### src/rtl/uart_tx_arbiter.sv
// uart_tx_arbiter
//   Transmit-side controller for the node-to-node UART link. Four local
//   requesters share one serial TX line. The winner's destination and payload
//   are packed as {NODE_ID, dest, data} and sent as an 8N1 frame, LSB first.
//   A packet addressed to this node is not transmitted; it is reported with a
//   one-cycle loop_valid pulse instead.
//
//   Build option: define UART_ARB_RR_EN for round-robin arbitration. Without
//   it, arbitration is fixed priority with requester 0 highest.
//
// Parameters
//   CLKS_PER_BIT  clk cycles per UART bit (2..65535)
//   NODE_ID       this node's identifier, packet bits [7:6]
// Ports
//   clk           clock, rising edge
//   reset         synchronous active-high reset
//   req[3:0]      request level per requester, held until its grant pulses
//   req_dest[7:0] destination, requester i at [2i+1:2i]
//   req_data[15:0] payload, requester i at [4i+3:4i]
//   grant[3:0]    one-hot one-cycle pulse, request latched
//   tx            serial line, idles high
//   busy          high while a frame is in progress
//   last_packet   most recently latched packet
//   loop_valid    one-cycle pulse for a self-addressed packet
//
// state | meaning
// ------+-------------------------------------------
// IDLE  | line high, arbitrating when no grant is pulsing
// START | start bit (tx low) for CLKS_PER_BIT cycles
// DATA  | 8 data bits from shiftReg[0], LSB first
// STOP  | stop bit (tx high) for CLKS_PER_BIT cycles

module uart_tx_arbiter #(
   parameter int         CLKS_PER_BIT = 5208,
   parameter logic [1:0] NODE_ID      = 2'b00
) (
   input  logic        clk,
   input  logic        reset,
   input  logic [3:0]  req,
   input  logic [7:0]  req_dest,
   input  logic [15:0] req_data,
   output logic [3:0]  grant,
   output logic        tx,
   output logic        busy,
   output logic [7:0]  last_packet,
   output logic        loop_valid
);

   typedef enum logic [1:0] {IDLE, START, DATA, STOP} state_t;

   localparam logic [15:0] TIMER_LAST = 16'(CLKS_PER_BIT - 1);

   state_t      state, stateNext;
   logic [15:0] timer, timerNext;
   logic [2:0]  bitIdx, bitIdxNext;
   logic [7:0]  shiftReg, shiftNext;
   logic [7:0]  lastNext;
   logic [3:0]  grantNext;
   logic        loopNext;

   logic        winValid;
   logic [1:0]  winIdx;
   logic [1:0]  destSel;
   logic [3:0]  dataSel;
   logic        timerAtEnd;

`ifdef UART_ARB_RR_EN
   logic [1:0] rrPtr, rrPtrNext;
   logic [1:0] cand;

   // Walk from the lowest-priority slot to the highest so the candidate
   // closest after rrPtr is the last one assigned and therefore wins.
   always_comb begin
      winValid = 1'b0;
      winIdx   = rrPtr;
      cand     = rrPtr;
      for (int i = 4; i >= 1; i--) begin
         cand = rrPtr + 2'(i);
         if (req[cand]) begin
            winValid = 1'b1;
            winIdx   = cand;
         end
      end
   end
`else
   always_comb begin
      winValid = 1'b0;
      winIdx   = 2'd0;
      for (int i = 3; i >= 0; i--) begin
         if (req[i]) begin
            winValid = 1'b1;
            winIdx   = 2'(i);
         end
      end
   end
`endif

   assign destSel    = req_dest[{winIdx, 1'b0} +: 2];
   assign dataSel    = req_data[{winIdx, 2'b00} +: 4];
   assign timerAtEnd = (timer == TIMER_LAST);

   always_comb begin
      stateNext  = state;
      timerNext  = timer;
      bitIdxNext = bitIdx;
      shiftNext  = shiftReg;
      lastNext   = last_packet;
      grantNext  = 4'b0000;
      loopNext   = 1'b0;
`ifdef UART_ARB_RR_EN
      rrPtrNext  = rrPtr;
`endif
      tx         = 1'b1;
      busy       = (state != IDLE);

      case (state)
         IDLE: begin
            timerNext  = 16'd0;
            bitIdxNext = 3'd0;
            // While a grant is pulsing the requester has not yet had a chance
            // to drop req, so that cycle must not arbitrate again.
            if (winValid && (grant == 4'b0000)) begin
               grantNext = 4'b0001 << winIdx;
               lastNext  = {NODE_ID, destSel, dataSel};
               shiftNext = {NODE_ID, destSel, dataSel};
`ifdef UART_ARB_RR_EN
               rrPtrNext = winIdx;
`endif
               if (destSel == NODE_ID)
                  loopNext = 1'b1;
               else
                  stateNext = START;
            end
         end
         START: begin
            tx        = 1'b0;
            timerNext = timerAtEnd ? 16'd0 : timer + 16'd1;
            if (timerAtEnd)
               stateNext = DATA;
         end
         DATA: begin
            tx        = shiftReg[0];
            timerNext = timerAtEnd ? 16'd0 : timer + 16'd1;
            if (timerAtEnd) begin
               shiftNext  = shiftReg >> 1;
               bitIdxNext = bitIdx + 3'd1;
               if (bitIdx == 3'd7)
                  stateNext = STOP;
            end
         end
         STOP: begin
            timerNext = timerAtEnd ? 16'd0 : timer + 16'd1;
            if (timerAtEnd)
               stateNext = IDLE;
         end
         default: stateNext = IDLE;
      endcase
   end

   always_ff @(posedge clk) begin
      if (reset) begin
         state       <= IDLE;
         timer       <= 16'd0;
         bitIdx      <= 3'd0;
         shiftReg    <= 8'h00;
         last_packet <= 8'h00;
         grant       <= 4'b0000;
         loop_valid  <= 1'b0;
`ifdef UART_ARB_RR_EN
         rrPtr       <= 2'd3;
`endif
      end else begin
         state       <= stateNext;
         timer       <= timerNext;
         bitIdx      <= bitIdxNext;
         shiftReg    <= shiftNext;
         last_packet <= lastNext;
         grant       <= grantNext;
         loop_valid  <= loopNext;
`ifdef UART_ARB_RR_EN
         rrPtr       <= rrPtrNext;
`endif
      end
   end

endmodule

### config.mk
export PLATFORM = asap7
export DESIGN_NAME = uart_tx_arbiter
export DESIGN_NICKNAME = d
export VERILOG_FILES = /design/src/rtl/uart_tx_arbiter.sv
export SDC_FILE = /design/constraint.sdc
export NUM_CORES = 1
export LEC_CHECK = 0
export ABC_AREA = 1
export ABC_CLOCK_PERIOD_IN_PS = 560
export BUFFER_PORTS_ARGS = -buffer_cell BUFx2_ASAP7_75t_R
export CAP_MARGIN = 25
export CORE_UTILIZATION = 60
export CORNER = BC
export CTS_BUF_LIST = BUFx4_ASAP7_75t_R BUFx8_ASAP7_75t_R BUFx16f_ASAP7_75t_R
export DETAILED_ROUTE_END_ITERATION = 10
export GPL_TIMING_DRIVEN = 0
export PLACE_DENSITY_LB_ADDON = 0.25
export REMOVE_ABC_BUFFERS = 1
export SYNTH_ARGS = -nofsm -noshare
export SYNTH_HDL_FRONTEND = slang
export SYNTH_SLANG_ARGS = --single-unit
### constraint.sdc
# times in ps, capacitances in fF
create_clock -name clk -period 560 [get_ports clk]
set_clock_uncertainty 10 [all_clocks]
set_input_delay 140 -clock clk [delete_from_list [all_inputs] [get_ports clk]]
set_output_delay 140 -clock clk [all_outputs]
set_load 10 [all_outputs]
; Word-level counts from Yosys, hierarchy flattened
; Cells that the tools add are included.
[totals]
latchBits = 0
mem_bits_ro = 0
memories = 0
ram_bits = 0
regBits = 40
[op_classes]
muxes = 24
div = 0
n_eq_ne = 11
mul = 0
add_sub_neg = 2
magnitude_cmp = 0
n_reduce_logical = 12
n_shift = 3
bitwise_logic = 2
[ops]
columns = op, count
row1 = $pmux 16 s2, 1
row2 = $mux 2, 10
row3 = $add 16x1->16 const B, 1
row4 = $eq 16x13->1 const B, 1
row5 = $mux 16, 1
row6 = $mux 8, 2
row7 = $pmux 8 s2, 1
row8 = $shiftx 16x5->4, 1
row9 = $ne 2x2->1 const B, 6
row10 = $pmux 2 s4, 1
row11 = $shiftx 8x4->2, 1
row12 = $pmux 3 s2, 1
row13 = $reduce_and 6->1, 1
row14 = $reduce_or 3->1, 2
row15 = $mux 1, 5
row16 = $eq 2x2->1 const B, 2
row17 = $logic_not 2->1, 2
row18 = $logic_not 4->1, 1
row19 = $reduce_and 2->1, 2
row20 = $reduce_bool 2->1, 2
row21 = $shl 1x2->4 const A, 1
row22 = $add 3x1->3 const B, 1
row23 = $eq 3x3->1 const B, 1
row24 = $mux 3, 1
row25 = other kinds (5), 6

; Logic depth before layout (Yosys ltp)
[logic_depth]
depth_word = 9
mapped_depth = 10

; Least setup slack after synthesis
; OpenSTA, ideal clock, no wires.
[synth_path]
kind = register -> output
startpoint = register state[1]
endpoint = output port tx
arrival_ps = 161.6
n_path_buf = 1
required_time_ps = 410.0
stages_incl_launch_ff = 6
path_slack_ps = 248.4
cell_sequence = DFFHQNx1 -> INVx1 -> NAND2x1 -> INVx1 -> BUFx2 -> AO21x1
[synth_between]
elab_chain_cells = 2
[synth_lines]
columns = item, line
row1 = start: declaration, 53  ; state_t state, stateNext;
row2 = start signal: assignment, 173  ; state <= stateNext;
row3 = $eq 2x2->1 / $eq 2x1->1 (equally long branches), 116  ; case (state)
row4 = $pmux 1 s2 *, 116
row5 = end: declaration, 43  ; output logic tx,
; Mark *: on every way between the ends. The rest lies on a longest branch, timed or not.

; Worst setup path after layout
[layout_path]
startpoint = register state[0]
endpoint = output port tx
; Same word-level chain as after synthesis.

==> impl_metrics.csv <==
group,metric,value,unit
outcome,outcome,"complete, no violations",
timing,worstMarginPinSlew,98.0,ps
floorplanning,die_area,95.1,µm²
detailed_routing,wl_m4,43,µm
clock_network,numCtsBuffers,5,
clock_network,cts_buffer_depth,2,
power,peakVddDrop,1.70,mV
worst_setup_path,path_buf_inv,2,
yosys,ys_types,27,
floorplanning,ios,45,
yosys,synth.yosys.seq_area_share,0.307,
floorplanning,start_util,0.618,
cells_and_area,multi_input_area,21.8,µm²
power,internal_power,190,µW
global_route,grt_max_degree,14,
timing,fin_crit_sh,0.677,
worst_setup_path,slowest_stage,"DFFHQNx1",
detailed_routing,drc_errors,0,
cells_and_area,area_delta_synth_final,13.2,%
clock_network,holdBufCountCts,0,
detailed_routing,via_per_inst,6.35,
power,power_density,7370,nW/µm²
power,pwr-share-clk,0.225,
clock_network,cts.clk_slew.worst_paths,17,ps
floorplanning,die_h,9.75,µm
detailed_routing,wl_per_cell,1.47,µm
cells_and_area,drive_above_1_share,0.221,
min_path,hold_path_class,"register to register",
detailed_routing,vias,2597,
detailed_routing,wirelength,601,µm
worst_setup_path,arrival,229,ps
worst_setup_path,cp_max_fo,11,
worst_setup_path,cp.required,410,ps
global_route,first_global_vias,2591,
detailed_routing,drtAntennaViolNets,0,
cells_and_area,finalNetCount,382,
clock_network,cts_root_buffer,"BUFx4",
timing,maxSlewHeadroom,0.694,
place,port_buffers,42,
power,p_switching,111,µW
yosys,yosysWarnings,1,
timing,fmax,2640,MHz
power,p_leak,23.3,nW
clock_network,cts_setup_buffers,0,
clock_network,cts_tree,"done",
worst_setup_path,startpoint_type,"register",
timing,setup_tns,0,ps
yosys,avgSynthCellArea,0.116,µm²
clock_network,htree_levels,2,
cells_and_area,fillCellCount,340,
worst_setup_path,crit_family,"buffers and inverters",
place,dp_hpwl,483,µm
timing,finalMaxSlewViolations,0,
detailed_routing,first_pass_iters,2,
power,swShare,0.370,
clock_network,cts.sinks,38,
clock_network,ctsResizeCount,0,
worst_setup_path,max_stage_delay,59,ps
job,max-cap-violations,0,
cells_and_area,antenna_cells,0,
power,power_frac_comb,0.365,
detailed_routing,dr_wl_m3,296,µm
worst_setup_path,criticalPathCategory,"register to output pin",
worst_setup_path,worstSetupEndpointType,"output pin",
cells_and_area,utilization,0.699,
yosys,syn-cell-area,36.1,µm²
cells_and_area,finish.instance_area,40.8,µm²
floorplanning,core.rowCount,28,
detailed_routing,drt-m2-wl,231,µm
timing,rsz0062_at_grt,"false",
yosys,syn_inst,311,
timing,setup_viol,0,
place,dpl_cell_area,40.0,µm²
floorplanning,fp.dieW,9.75,µm
worst_setup_path,cp_cell_sequence,"NAND2x1 -> INVx1 -> AO21x1 -> BUFx2",
global_route,grt_overflow,0,
timing,hold_violations,0,
timing,layout_min_cycle_time,379,ps
global_route,grt_usage,0.0820,
floorplanning,core,58.4,µm²
yosys,ys_seq_elements,38,
cells_and_area,regArea,11.1,µm²
global_route,grt_pass1_wl,1050,µm
clock_network,clock_latency,41,ps
place,gp_congestion,0.561,
detailed_routing,initialDrtViolationCount,37,
power,seqPwrFrac,0.411,
## cell usage after synthesis
| master | instances | area, µm² |
|---|---|---|
| AOI21x1 | 25 | 2.92 |
| NAND2x1 | 46 | 4.02 |
| INVx4 | 1 | 0.0875 |
| OA21x2 | 6 | 0.612 |
| OR4x1 | 1 | 0.102 |
| INVx2 | 1 | 0.0583 |
| INVx1 | 50 | 2.19 |
| NOR3x1 | 6 | 0.962 |
| OR4x2 | 1 | 0.117 |
| BUFx6f | 2 | 0.292 |
| BUFx3 | 1 | 0.0875 |
| TIELOx1 | 1 | 0.0437 |
| OR2x2 | 2 | 0.175 |
| AO21x1 | 26 | 2.27 |
| NAND3x2 | 2 | 0.583 |
| XNOR2x2 | 2 | 0.321 |
| AND2x2 | 8 | 0.700 |
| NOR2x1 | 32 | 2.80 |
| DFFHQNx1 | 38 | 11.1 |
| AND3x1 | 15 | 1.31 |
| NOR2x2 | 1 | 0.146 |
| OAI21x1 | 21 | 2.45 |
| AND4x1 | 6 | 0.612 |
| AND4x2 | 1 | 0.117 |
| BUFx2 | 6 | 0.437 |
| NAND2x2 | 3 | 0.437 |
| NAND3x1 | 7 | 1.12 |
## worst reg2reg max path, stage delays in order, from the launching register on
cell and delay [ps]:
DFFHQNx1 46, NOR2x1 22, NAND2x1 19, NOR2x1 24, NAND3x2 30, NAND2x2 22
INVx4 20, OAI21x1 12, AOI21x1 11
## routing by layer
| metal | GRT usage | part of all wire | vias to the layer above |
|---|---|---|---|
| M6 | 0 | 0 | 0 |
| M1 | - | - | 1075 |
| M5 | 0.0312 | 0.048 | 0 |
| M2 | 0.184 | 0.38 | 1356 |
| M4 | 0.0207 | 0.072 | 40 |
| M3 | 0.162 | 0.49 | 126 |
| M7 | 0 | 0 | - |
## power by group through the flow
stage | clock [mW] | combinational, mW | sequential [mW]
final | 0.0676 | 0.110 | 0.124
after global routing | 0.0709 | 0.115 | 0.124
after CTS | 0.0683 | 0.110 | 0.124
after detailed placement | 0 | 0.110 | 0.128
after global placement | 0 | 0.109 | 0.127
after floorplan | 0 | 0.0902 | 0.127
## worst paths after layout
kind	from	end	slack [ps]	depth (start not counted)
hold reg to reg	timer[0]	timer[0]	35	1
setup reg to reg	timer[0]	timer[11]	334	8
setup / recovery	state[0]	tx	181	4
hold / removal	timer[0]	timer[0]	35	1
## per-stage QoR
stage / power [mW] / cells / worst slack, ps / hold WS [ps]
CTS: 0.302 / 409 / 180 / 35.7
detailed placement: 0.238 / 401 / 226 / 35.4
global placement: 0.237 / 401 / 225 / 34.5
global route: 0.310 / 409 / 172 / 36.3
finish: 0.301 / 409 / 181 / 34.9
floorplan: 0.217 / 303 / 244 / 32.8
## kinds of logic (layout without fill, tap and decap cells)
| family | after synthesis | count (layout) | share of synthesized area |
|---|---|---|---|
| flops | 38 | 38 | 0.307 |
| other cells | 1 | 2 | 0.00121 |
| compound gates | 78 | 78 | 0.229 |
| xor+xnor | 2 | 2 | 0.00890 |
| buf+inv | 61 | 102 | 0.0873 |
| simple gates | 131 | 131 | 0.366 |
## final cells by class
| class | count | area share |
|---|---|---|
| timing repair buffer | 42 | 0.0750 |
| multi-input combinational | 211 | 0.534 |
| sequential | 38 | 0.271 |
| inverter | 52 | 0.0571 |
| clock inverter | 1 | 0.00143 |
| tie | 2 | 0.00214 |
| clock buffer | 7 | 0.0193 |
| tap | 56 | 0.0400 |
## registers in the layout, summed over array words and instances (netlist names)
signal,count
loop_valid,1
state,2
shiftReg,6
bitIdx,3
last_packet,6
grant,4
timer,16
## layout by cell type (no fill, tap or decap), types with 3 or more instances in the layout
cell type	count
AND3x1	15
AO21x1	26
NAND2x1	46
AOI21x1	25
NOR3x1	6
BUFx4	6
AND4x1	6
DFFHQNx1	38
OA21x2	6
INVx1	50
NOR2x1	32
NAND3x1	7
OAI21x1	21
NAND2x2	3
AND2x2	8
BUFx2	42
No activity file was read; power rests on OpenSTA's default activity.
